### config.mk
export PLATFORM = ihp-sg13g2
export DESIGN_NAME = dac_sample_feeder
export DESIGN_NICKNAME = d
export VERILOG_FILES = /design/src/rtl/dac_pkg.sv /design/src/rtl/dac_sample_fifo.sv /design/src/rtl/dac_sample_feeder.sv
export SDC_FILE = /design/constraint.sdc
export NUM_CORES = 1
export LEC_CHECK = 0
export BUFFER_PORTS_ARGS = -buffer_cell sg13g2_buf_2
export CORE_MARGIN = 20
export CORE_UTILIZATION = 40
export CTS_CLUSTER_SIZE = 7
export DETAILED_ROUTE_END_ITERATION = 12
export SYNTH_ARGS = -nofsm -noshare
export SYNTH_HDL_FRONTEND = slang
export SYNTH_SLANG_ARGS = --single-unit
### constraint.sdc
create_clock -name clk -period 1.85 [get_ports clk]
set_clock_uncertainty 0.2 [all_clocks]
set_input_delay 0.0925 -clock clk [delete_from_list [all_inputs] [get_ports clk]]
set_output_delay 0.0925 -clock clk [all_outputs]
set_load 0.02 [all_outputs]
### src/rtl/dac_pkg.sv
// Shared defaults and helpers for the DAC feeder datapath.
package dac_pkg;

    localparam int DAC_RES_DEFAULT       = 7;
    localparam int DAC_HOLD_LOG2_DEFAULT = 8;

    typedef logic [DAC_RES_DEFAULT:0] dac_code_t;

    function automatic int dac_midscale(input int res);
        return 1 << res;
    endfunction

endpackage

### src/rtl/dac_sample_fifo.sv
// Synchronous FIFO with an occupancy counter; reads are combinational from the head entry.
module dac_sample_fifo #(
    parameter int WIDTH = 8,
    parameter int DEPTH = 16
) (
    input  logic                       clk,
    input  logic                       reset,
    input  logic                       push,
    input  logic                       pop,
    input  logic [WIDTH-1:0]           wdata,
    output logic [WIDTH-1:0]           rdata,
    output logic [$clog2(DEPTH+1)-1:0] level,
    output logic                       full,
    output logic                       empty
);

    localparam int AW = $clog2(DEPTH);
    localparam int LW = $clog2(DEPTH+1);

    logic [WIDTH-1:0] mem [DEPTH];
    logic [AW-1:0]    wr_ptr;
    logic [AW-1:0]    rd_ptr;
    logic             do_push;
    logic             do_pop;

    assign full    = (level == LW'(DEPTH));
    assign empty   = (level == '0);
    assign do_push = push && !full;
    assign do_pop  = pop && !empty;
    assign rdata   = mem[rd_ptr];

    // Storage carries no reset; only pointers and occupancy define validity.
    always_ff @(posedge clk) begin
        if (do_push) begin
            mem[wr_ptr] <= wdata;
        end
    end

    // DEPTH is a power of two, so pointers wrap naturally at AW bits.
    always_ff @(posedge clk) begin
        if (reset) begin
            wr_ptr <= '0;
            rd_ptr <= '0;
            level  <= '0;
        end else begin
            if (do_push) begin
                wr_ptr <= wr_ptr + AW'(1);
            end
            if (do_pop) begin
                rd_ptr <= rd_ptr + AW'(1);
            end
            case ({do_push, do_pop})
                2'b10:   level <= level + LW'(1);
                2'b01:   level <= level - LW'(1);
                default: level <= level;
            endcase
        end
    end

endmodule

### src/rtl/dac_sample_feeder.sv
// Paces buffered samples onto the DAC input, one per 2**HOLD_LOG2 clocks, flagging underruns.
// Optional underrun counter output is enabled by defining DAC_FEEDER_UNDERRUN_CNT_EN.
module dac_sample_feeder
    import dac_pkg::*;
#(
    parameter int RES       = DAC_RES_DEFAULT,
    parameter int DEPTH     = 16,
    parameter int HOLD_LOG2 = DAC_HOLD_LOG2_DEFAULT
) (
    input  logic                       clk,
    input  logic                       reset,
    input  logic                       enable,
    input  logic [RES:0]               s_data,
    input  logic                       s_valid,
    output logic                       s_ready,
    output logic [RES:0]               dac_code,
    output logic                       sample_tick,
    output logic                       underrun,
    input  logic                       clr_underrun,
    output logic [$clog2(DEPTH+1)-1:0] level
`ifdef DAC_FEEDER_UNDERRUN_CNT_EN
    ,
    output logic [15:0]                underrun_cnt
`endif
);

    localparam int           MID_INT = dac_midscale(RES);
    localparam logic [RES:0] MID     = MID_INT[RES:0];

    logic [HOLD_LOG2-1:0] pcnt;
    logic [RES:0]         head;
    logic                 full;
    logic                 empty;
    logic                 push;
    logic                 tc;
    logic                 pop;
    logic                 underrun_evt;

    assign s_ready      = !full;
    assign push         = s_valid && s_ready;
    assign tc           = enable && (pcnt == '1);
    assign pop          = tc && !empty;
    assign underrun_evt = tc && empty;

    dac_sample_fifo #(
        .WIDTH (RES+1),
        .DEPTH (DEPTH)
    ) u_fifo (
        .clk   (clk),
        .reset (reset),
        .push  (push),
        .pop   (pop),
        .wdata (s_data),
        .rdata (head),
        .level (level),
        .full  (full),
        .empty (empty)
    );

    always_ff @(posedge clk) begin
        if (reset || !enable) begin
            pcnt <= '0;
        end else begin
            pcnt <= pcnt + HOLD_LOG2'(1);
        end
    end

    // Reset to midscale so the analog output does not step when the DAC starts.
    always_ff @(posedge clk) begin
        if (reset) begin
            dac_code    <= MID;
            sample_tick <= 1'b0;
            underrun    <= 1'b0;
        end else begin
            sample_tick <= pop;
            if (pop) begin
                dac_code <= head;
            end
            if (underrun_evt) begin
                underrun <= 1'b1;
            end else if (clr_underrun) begin
                underrun <= 1'b0;
            end
        end
    end

`ifdef DAC_FEEDER_UNDERRUN_CNT_EN
    // A clear coinciding with a new underrun restarts the count at one.
    always_ff @(posedge clk) begin
        if (reset) begin
            underrun_cnt <= '0;
        end else if (underrun_evt) begin
            if (clr_underrun) begin
                underrun_cnt <= 16'd1;
            end else if (underrun_cnt != 16'hFFFF) begin
                underrun_cnt <= underrun_cnt + 16'd1;
            end
        end else if (clr_underrun) begin
            underrun_cnt <= '0;
        end
    end
`endif

endmodule

=== Word level (Yosys, flattened, before mapping) ===
Memory sizes are Yosys's and may differ from the RTL's. A register that Yosys moved wholly into a read port is not among the register bits.
Cells that the tools add are included.

* Flip-flop bits (word level): 23
* Bits in writable memories: 128
* Bits of input ports: 13
* Output and inout bits: 16
* Word-level logic and storage cells: 34
* Memories: 1

{| class="wikitable"
|+ Memory list
! name !! depth !! bits a word !! read ports !! clocked after Yosys merged registers in !! wr ports !! line !! RTL
|-
| u_fifo.mem || 16 || 8 || 1 || 1 || 1 || dac_sample_fifo.sv:20 || <nowiki>logic [WIDTH-1:0] mem [DEPTH];</nowiki>
|}

* Add/sub/neg operators: 5
* Equal/unequal tests: 4
* Mux-type cells: 5
* Reductions and logical operators: 13

{| class="wikitable"
|+ Operators with widths
! operator !! count
|-
| $pmux W5 S2 || 1
|-
| $add A4 B1 Y4 const B || 2
|-
| $add A8 B1 Y8 const B || 1
|-
| $eq A8 B8 Y1 const B || 1
|-
| $logic_and A1 B1 Y1 || 6
|-
| $add A5 B1 Y5 const B || 1
|-
| $eq A5 B5 Y1 const B || 1
|-
| $logic_not A5 Y1 || 1
|-
| $sub A5 B1 Y5 const B || 1
|-
| $mux W1 || 4
|-
| $reduce_bool A2 Y1 || 2
|-
| $logic_not A1 Y1 || 3
|-
| $eq A2 B1 Y1 const B || 1
|-
| $eq A2 B2 Y1 const B || 1
|-
| $logic_or A1 B1 Y1 || 1
|}

=== Depth between registers and ports, before layout ===
Gate-level depths: netlist (run 1).

* Depth after elaboration: 6
* Mapped depth: 8

=== Cells and area by module ===
Synthesis (run 1) repeated with hierarchy kept, for this count alone.

* Cell total of the unflattened synthesis: 577
* Area, all modules: 14481.9 µm²

{| class="wikitable"
|+ By module, submodules not included
! module !! times used !! cells each !! area an instance (µm²) !! sequential area each (µm²)
|-
| dac_sample_fifo || 1 || 493 || 12885.2 || 7103.4
|-
| dac_sample_feeder || 1 || 84 || 1596.7 || 881.8
|}

=== Worst setup path before layout (run 1) ===
No wires, ideal clock.

* Kind: register to register
* Start point: reg u_fifo.level[0]
* End point: mem u_fifo.mem[7][0]
* Library setup time: 0.122 ns
* Arrival: 1.175 ns
* Required time: 1.528 ns
* Slack: 0.353 ns
* Cell stages (with the launch flop): 9
* Buffers on the path: 3
* Clock period less this slack: 1.497 ns
* Cell sequence: dfrbpq_1 > buf_4 > nor4_2 > a21oi_1 > buf_4 > nand4_1 > nor2_1 > buf_4 > mux2_1

* Cells in the longest elaborated chain, start to end: 6

{| class="wikitable"
|+ Ends and longest elaborated chain
! what !! line !! RTL
|-
| start: declaration || dac_sample_fifo.sv:12 || <nowiki>output logic [$clog2(DEPTH+1)-1:0] level,</nowiki>
|-
| start signal: assignment || dac_sample_fifo.sv:53 || <nowiki>2'b10: level <= level + LW'(1);</nowiki>
|-
| start signal: assignment || dac_sample_fifo.sv:54 || <nowiki>2'b01: level <= level - LW'(1);</nowiki>
|-
| start signal: assignment || dac_sample_fifo.sv:55 || <nowiki>default: level <= level;</nowiki>
|-
| $eq A5 B5 Y1 (*) || dac_sample_fifo.sv:26 || <nowiki>assign full = (level == LW'(DEPTH));</nowiki>
|-
| $logic_not A1 Y1 (*) || dac_sample_fifo.sv:28, dac_sample_feeder.sv:39 ||
|-
| $logic_and A1 B1 Y1 || dac_sample_feeder.sv:40 || <nowiki>assign push = s_valid && s_ready;</nowiki>
|-
| $logic_and A1 B1 Y1 (*) || dac_sample_fifo.sv:28 || <nowiki>assign do_push = push && !full;</nowiki>
|-
| $mux W1 (*) || dac_sample_fifo.sv:34 || <nowiki>if (do_push) begin</nowiki>
|-
| $mux W1 (not written as such) (*) || dac_sample_fifo.sv:35 || <nowiki>mem[wr_ptr] <= wdata;</nowiki>
|-
| end: declaration || dac_sample_fifo.sv:20 ||
|}

Every way passes the cells marked *; elsewhere a longest branch is shown, timed or not.

=== Worst setup path in the final report (run 1) ===
* Start point: reg pcnt[0]
* End point: reg underrun

* Cells in the longest elaborated chain, start to end: 4
* Elaborated cells between the ends (all ways): 5
* Classes of those cells: 1 x eq/ne; 1 x mux; 3 x reduce/logical

{| class="wikitable"
|+ Ends and longest elaborated chain
! what !! line !! RTL
|-
| start: declaration || dac_sample_feeder.sv:30 || <nowiki>logic [HOLD_LOG2-1:0] pcnt;</nowiki>
|-
| start signal: assignment || dac_sample_feeder.sv:64 || <nowiki>pcnt <= pcnt + HOLD_LOG2'(1);</nowiki>
|-
| $eq A8 B8 Y1 (*) || dac_sample_feeder.sv:41 || <nowiki>assign tc = enable && (pcnt == '1);</nowiki>
|-
| $logic_and A1 B1 Y1 (*) || dac_sample_feeder.sv:41 ||
|-
| $logic_and A1 B1 Y1 (*) || dac_sample_feeder.sv:43 || <nowiki>assign underrun_evt = tc && empty;</nowiki>
|-
| $mux W1 or $reduce_bool A2 Y1 (tied branches) || n/a ||
|-
| end signal: assignment || dac_sample_feeder.sv:73 || <nowiki>underrun <= 1'b0;</nowiki>
|-
| end signal: assignment || dac_sample_feeder.sv:80 || <nowiki>underrun <= 1'b1;</nowiki>
|-
| end signal: assignment || dac_sample_feeder.sv:82 || <nowiki>underrun <= 1'b0;</nowiki>
|-
| end: declaration || dac_sample_feeder.sv:18 || <nowiki>output logic underrun,</nowiki>
|}

Marked as above.
A chain may end at the register's enable or synchronous reset.

==> results of run 1 <==
area by class of cell:
cell class | instances | area, sq um | share of cell area, %
tie cells | 159 | 1150 | 6.94
repair buffers | 104 | 974 | 5.86
clock buffers | 49 | 1500 | 9.05
clock inverters | 1 | 5.44 | 0.0327
flip-flops and latches | 159 | 7790 | 46.8
multi-input cells | 320 | 5170 | 31.1
inverters | 5 | 27.2 | 0.164
worst register-to-register path: stages (launching register included):
cell,delay (ns)
dfrbpq_1,0.22
nand4_1,0.26
nor3_2,0.18
buf_1,0.20
nand2b_1,0.09
a21oi_1,0.08
dlygate4sd3_1,0.38
cells by family (layout without fill, tap and decap cells):
kind of cell	Yosys count	count (layout)	share of synthesized area [%]
muxes	166	166	27.0
buffers and inverters	63	159	4.29
other	1	159	0.0536
and+or+nand+nor	98	98	6.29
AOI/OAI and AO/OA	40	40	3.11
xor gates and xnor gates	16	16	1.72
DFF	159	159	57.6
power groups by stage:
| stage | Combinational (mW) | Sequential [mW] | Clock, mW |
|---|---|---|---|
| after floorplan | 0.387 | 5.19 | 0 |
| after global placement | 0.457 | 5.22 | 0 |
| after detailed placement | 0.470 | 5.23 | 0 |
| after CTS | 0.489 | 5.20 | 3.73 |
| after global routing | 0.544 | 5.22 | 3.88 |
| final | 0.490 | 5.19 | 3.70 |
per-stage QoR:
stage	utilization, %	power [mW]	worst slack [ns]	area, sq um	std cells
floorplan	-	5.58	0.353	14700	701
global placement	45.8	5.67	-0.108	14900	735
detailed placement	45.8	5.70	-0.165	14900	735
CTS	51.0	9.41	0.0903	16600	797
global route	51.0	9.65	-0.00120	16600	797
finish	51.0	9.38	0.122	16600	797
metal layers:
metal | track usage, % | vias to the layer above | routed length, um
Metal5 | 0 | - | 0
Metal4 | 0 | 0 | 468
Metal3 | 10.3 | 87 | 10300
Metal2 | 15.5 | 2100 | 12400
Metal1 | - | 2460 | -
state kept, by name, indices dropped and copies added (netlist names):
register,count
u_fifo.mem,128
dac_code,8
pcnt,8
u_fifo.level,5
u_fifo.rd_ptr,4
u_fifo.wr_ptr,4
sample_tick,1
underrun,1
worst min path at each step:
stage | slack [ns] | end
2_1_floorplan | 0.03 | underrun$_SDFFE_PP0P_
3_3_place_gp | 0.05 | underrun$_SDFFE_PP0P_
3_5_place_dp | 0.06 | underrun$_SDFFE_PP0P_
4_1_cts | 0.04 | u_fifo.level[4]$_SDFFE_PP0P_
5_1_grt | 0.05 | u_fifo.level[4]$_SDFFE_PP0P_
6_report | 0.06 | u_fifo.level[4]$_SDFFE_PP0P_
what timing repair did:
| action | 4_1_cts | 5_1_grt |
|---|---|---|
| setup endpoints to repair | 16 | 2 |
| resized for setup | 2 | 0 |
| hold buffers | 12 | 0 |
| endpoints found under the hold margin | 116 | 0 |
| setup buffers | 0 | 0 |
cell usage in the layout (no fill, tap or decap), types with 3 or more instances in the layout:
cell           count
o21ai_1            3
inv_1              6
nor2b_1            9
buf_2             40
a21oi_1           13
nor2_1            27
nand2b_1           5
mux4_1            32
a21o_1             8
xnor2_1            9
buf_8             34
buf_4              3
and2_1             4
a22oi_1           16
tiehi            159
nand4_1            6
dlygate4sd3_1     12
nor3_1             4
mux2_1           134
buf_16            16
dfrbpq_1         159
nand3_1            6
nand2_1           26
buf_1             48
xor2_1             7
==> impl_metrics.ini, run 1 <==
[setup_path]
path_depth = 6
cp_max_fo = 8
crit_required_ns = 1.90
crit_start = pcnt[0]$_SDFF_PP0_
r2r-end = underrun$_SDFFE_PP0P_
crit_buf_inv = 2
endpoint_kind = flip-flop
cpMaxStageDelayCell = dlygate4sd3_1
ff2ff_path_depth = 6
regToRegSetupSlack_ns = 0.12
reg2reg_from = pcnt[0]$_SDFF_PP0_
crit_family = buffers and inverters
worstSetupEndpoint = underrun$_SDFFE_PP0P_
crit_arrival_ns = 1.78
crit_chain = nand4_1 -> nor3_2 -> buf_1 -> nand2b_1 -> a21oi_1 -> dlygate4sd3_1
cp_slowest_stage_delay_ns = 0.38
critPathKind = flip-flop to flip-flop
start_kind = flip-flop

[sta]
drv_fanout = 1
tns_ns = 0
slew-limit-headroom_pct = 75.0
hold_slack_ns = 0.0566
drv_slew = 0
tightest_slew_ns = 0.627
max_freq_ghz = 0.579
fin_crit_sh_pct = 93.4
finalHoldViolations = 0
setup_viol = 0
rsz0062_at_grt = true
layout_min_cycle_time_ns = 1.73

[run_status]
violations = fanout limit
status = finished with violations

[global_routing]
grtUsageTotal_pct = 6.30
grt_pass1_wl_um = 36100
grt_overflow_total = 0
grt_max_degree = 17
grt_pass1_vias = 4958
antenna_found_initial = 0

[min_path]
min_path_type = primary input to flip-flop
hold_start = reset
holdPathStages = 3

[floorplan]
die_w_um = 224
core-area_sq_mm = 0.0326
die_y_um = 224
initial_core_util_pct = 41.5
num_rows = 47
tapCellCount = 0
dieArea_sq_mm = 0.0501
ios = 29

[route]
routed_wl_um = 23200
vias = 4647
dr.pass1.iters = 4
antenna_left = 0
first_iter_violations = 261
vias_per_cell = 5.83
route.detailed.drc = 0
wire_per_inst_um = 29.1

[clock_tree]
cts_sinks = 159
clk_latency_ns = 0.37
clock-root-buffer = buf_8
cts_buffers = 49
htree_levels = 5
cts_tree = done
clk_pin_slew_ns = 0.03
cts_max_path_buffers = 3

[yosys]
syn_area_per_cell_sq_um = 24.9
ys_seq_area_share_pct = 57.6
synth-seq-cells = 159
synth_top_area_share_pct = 57.6
synth_cells = 543
synth_most_common_cell = dfrbpq_1
synthTopCellsByArea = dfrbpq_1, mux2_1, mux4_1
netlist_area_sq_mm = 0.0135
synth.yosys.warnings = 1
ys_types = 31
yosys.area.top_type = dfrbpq_1
synth_commonest_cells = dfrbpq_1, mux2_1, mux4_1
ys.flop_type = dfrbpq_1

[power]
p_sw_mw = 1.44
power-per-cell-area_mw_per_mm2 = 564
vdd_drop_max_mv = 6.38
swShare_pct = 15.4
power_frac_comb_pct = 5.2
seqPwrFrac_pct = 55.4
power_leakage_nw = 1120
intPower_mw = 7.94
p_clk_share_pct = 39.4

[layout]
fillers = 1704
area_growth_syn_to_layout_pct = 22.9
fin_nets = 811
layout-drive-gt1-share_pct = 12.4
antennaDiodeCount = 0

[placed_design]
port_buffers = 28
place_congestion = 0.496
hpwl_um = 16500

[run]
maxCapViolations = 0
Note: power is estimated with default switching activity, not from simulation.
==> run 2, diff against run 1 <==
--- a/config.mk
+++ b/config.mk
@@ -5,9 +5,11 @@
 export SDC_FILE = /design/constraint.sdc
 export NUM_CORES = 1
 export LEC_CHECK = 0
+export ABC_AREA = 1
 export BUFFER_PORTS_ARGS = -buffer_cell sg13g2_buf_2
 export CORE_MARGIN = 20
 export CORE_UTILIZATION = 40
+export CTS_BUF_LIST = sg13g2_buf_8
 export CTS_CLUSTER_SIZE = 7
 export DETAILED_ROUTE_END_ITERATION = 12
 export SYNTH_ARGS = -nofsm -noshare
==> run 2 against run 1 <==
Net effect: the run still ends with fanout limit unresolved; synthesized cell count grew 50%; largest power group unchanged; sequential share of layout area grew 0.097 points; first-iteration DRC count grew 21%; highest routed layer is now Metal5; setup slack lost 0.041 ns; non-clock buffer count grew 44; die area shrank 0.66%; power shrank 9.9%; routed wire length grew 18%; global-route usage grew 1.1 points; count of clock-buffer cells in the layout is the same.
==> impl_metrics.ini, run 2 <==
[run_status]
status = finished with violations
violations = fanout limit

[yosys]
synth_commonest_cells = nand2_1, dfrbpq_1, o21ai_1
yosys.area.top_type = dfrbpq_1
ys_seq_area_share_pct = 58.0
syn_area_per_cell_sq_um = 16.4
ys.flop_type = dfrbpq_1
netlist_area_sq_mm = 0.0134
synth_cells = 817
ys_types = 29
synth_most_common_cell = nand2_1
synth-seq-cells = 159
synthTopCellsByArea = dfrbpq_1, o21ai_1, nand2_1
synth.yosys.warnings = 1
synth_top_area_share_pct = 58.0

[sta]
fin_crit_sh_pct = 95.6
layout_min_cycle_time_ns = 1.77
drv_slew = 0
max_freq_ghz = 0.565
tns_ns = 0
finalHoldViolations = 0
setup_viol = 0
hold_slack_ns = 0.0344
drv_fanout = 1
tightest_slew_ns = 0.387
slew-limit-headroom_pct = 84.5
setup_slack_ns = 0.0814

[route]
routed_wl_um = 27300
wire_per_inst_um = 24.4
route.detailed.drc = 0
vias = 6348
antenna_left = 0
first_iter_violations = 316
vias_per_cell = 5.66
dr.pass1.iters = 4

[setup_path]
start_kind = flip-flop
cp_max_fo = 7
crit_arrival_ns = 1.75
endpoint_kind = flip-flop
crit_required_ns = 1.83
critPathKind = flip-flop to flip-flop

[clock_tree]
cts_buffers = 49
clk_pin_slew_ns = 0.02
cts_tree = done
clk_latency_ns = 0.30
cts_max_path_buffers = 3
clock-root-buffer = buf_8
cts_sinks = 159
htree_levels = 5

[global_routing]
antenna_found_initial = 0
grt_pass1_vias = 6439
grt_overflow_total = 0
grt_max_degree = 17
grt_pass1_wl_um = 42300
grtUsageTotal_pct = 7.43

[run]
maxCapViolations = 0

[layout]
largest_register_ffs = 128
stdcell_count = 1121
regMostFlops = u_fifo.mem
area_growth_syn_to_layout_pct = 23.6
fin_util_pct = 51.1
fin_nets = 1135
layout-drive-gt1-share_pct = 9.81
top_regs = u_fifo.mem (128), dac_code (8), pcnt (8)
layout_commonest_cell = nand2_1
final_cell_mix = nand2_1, dfrbpq_1, tiehi, o21ai_1, buf_1
antennaDiodeCount = 0
final_cell_area_sq_mm = 0.0166

[power]
vdd_drop_max_mv = 8.17
power_leakage_nw = 1070
totalPowerFinal_mw = 8.45
power-per-cell-area_mw_per_mm2 = 509

[placed_design]
pre_cts_slack_ns = 0.0837
port_buffers = 28
hpwl_um = 20600
place_congestion = 0.456
post_dp_cell_area_sq_mm = 0.0152
place_inst = 1056

[floorplan]
tapCellCount = 0
die_y_um = 223
die_w_um = 223
dieArea_sq_mm = 0.0498
core-area_sq_mm = 0.0325
num_rows = 47
initial_core_util_pct = 41.3
ios = 29

[min_path]
min_path_type = primary input to flip-flop
==> run 2: cell count changes in the layout (fill, tap and decap cells not counted), sizes merged, moves of 32 or more <==
cell,delta
nand2,+146
inv,+33
buf,+45
nand3,+34
a21oi,+32
mux4,-32
o21ai,+154
mux2,-130
==> run 2: repair_timing <==
action / 4_1_cts / 5_1_grt
endpoints found under the setup margin: 0 / 11
gates resized for setup: 0 / 3
hold buffers: 11 / 0
setup buffers: 0 / 4
endpoints found under the hold margin: 44 / 0
==> run 2: where the power goes <==
part,switching [mW],internal [mW]
clock network,1.05,1.94
logic,0.253,0.160
registers,0.0803,4.96
==> run 2: worst paths after layout <==
path                      start                       endpoint  slack [ns]  cells after the start
max reg2reg  pcnt[0]$_SDFF_PP0_   u_fifo.level[4]$_SDFFE_PP0P_        0.08                     13
min reg2reg  pcnt[0]$_SDFF_PP0_             pcnt[0]$_SDFF_PP0_        0.08                      1
min                     s_valid  u_fifo.wr_ptr[1]$_SDFFE_PP0P_        0.03                      6
max          pcnt[0]$_SDFF_PP0_   u_fifo.level[4]$_SDFFE_PP0P_        0.08                     13
==> run 2: critical path, stage by stage (launching register included) <==
cell and delay [ns]:
dfrbpq_1 0.20, nand2_2 0.08, nor3_2 0.13, nand4_1 0.20, nor3_2 0.18, nand3_1 0.11
buf_4 0.13, buf_1 0.09, nand3_1 0.04, nor2b_2 0.11, nor2b_2 0.04, nand3_1 0.04
nand2_1 0.05, nor2_1 0.05
==> run 2: cell type report <==
cell class,count,area [sq um]
sequential,159,7790
multi-input combinational,567,4990
inverter,38,212
tie,159,1150
timing repair buffer,148,1290
clock buffer,49,1160
fill,1896,15900
clock inverter,1,5.44
==> run 2: logic make-up after synthesis <==
| group | count (synthesis) | synth area share, % |
|---|---|---|
| buffers and inverters | 90 | 4.79 |
| xor gates and xnor gates | 3 | 0.324 |
| AOI/OAI and AO/OA | 232 | 16.5 |
| other | 1 | 0.0541 |
| muxes | 4 | 0.541 |
| DFF | 159 | 58.0 |
| and+or+nand+nor | 328 | 19.8 |
==> run 2: layer usage <==
layer | global-route usage, % | up-vias | wire length, um
Metal1 | - | 3336 | -
Metal2 | 17.2 | 2867 | 13500
Metal3 | 12.8 | 143 | 12800
Metal4 | 0.133 | 2 | 996
Metal5 | 0 | - | 13
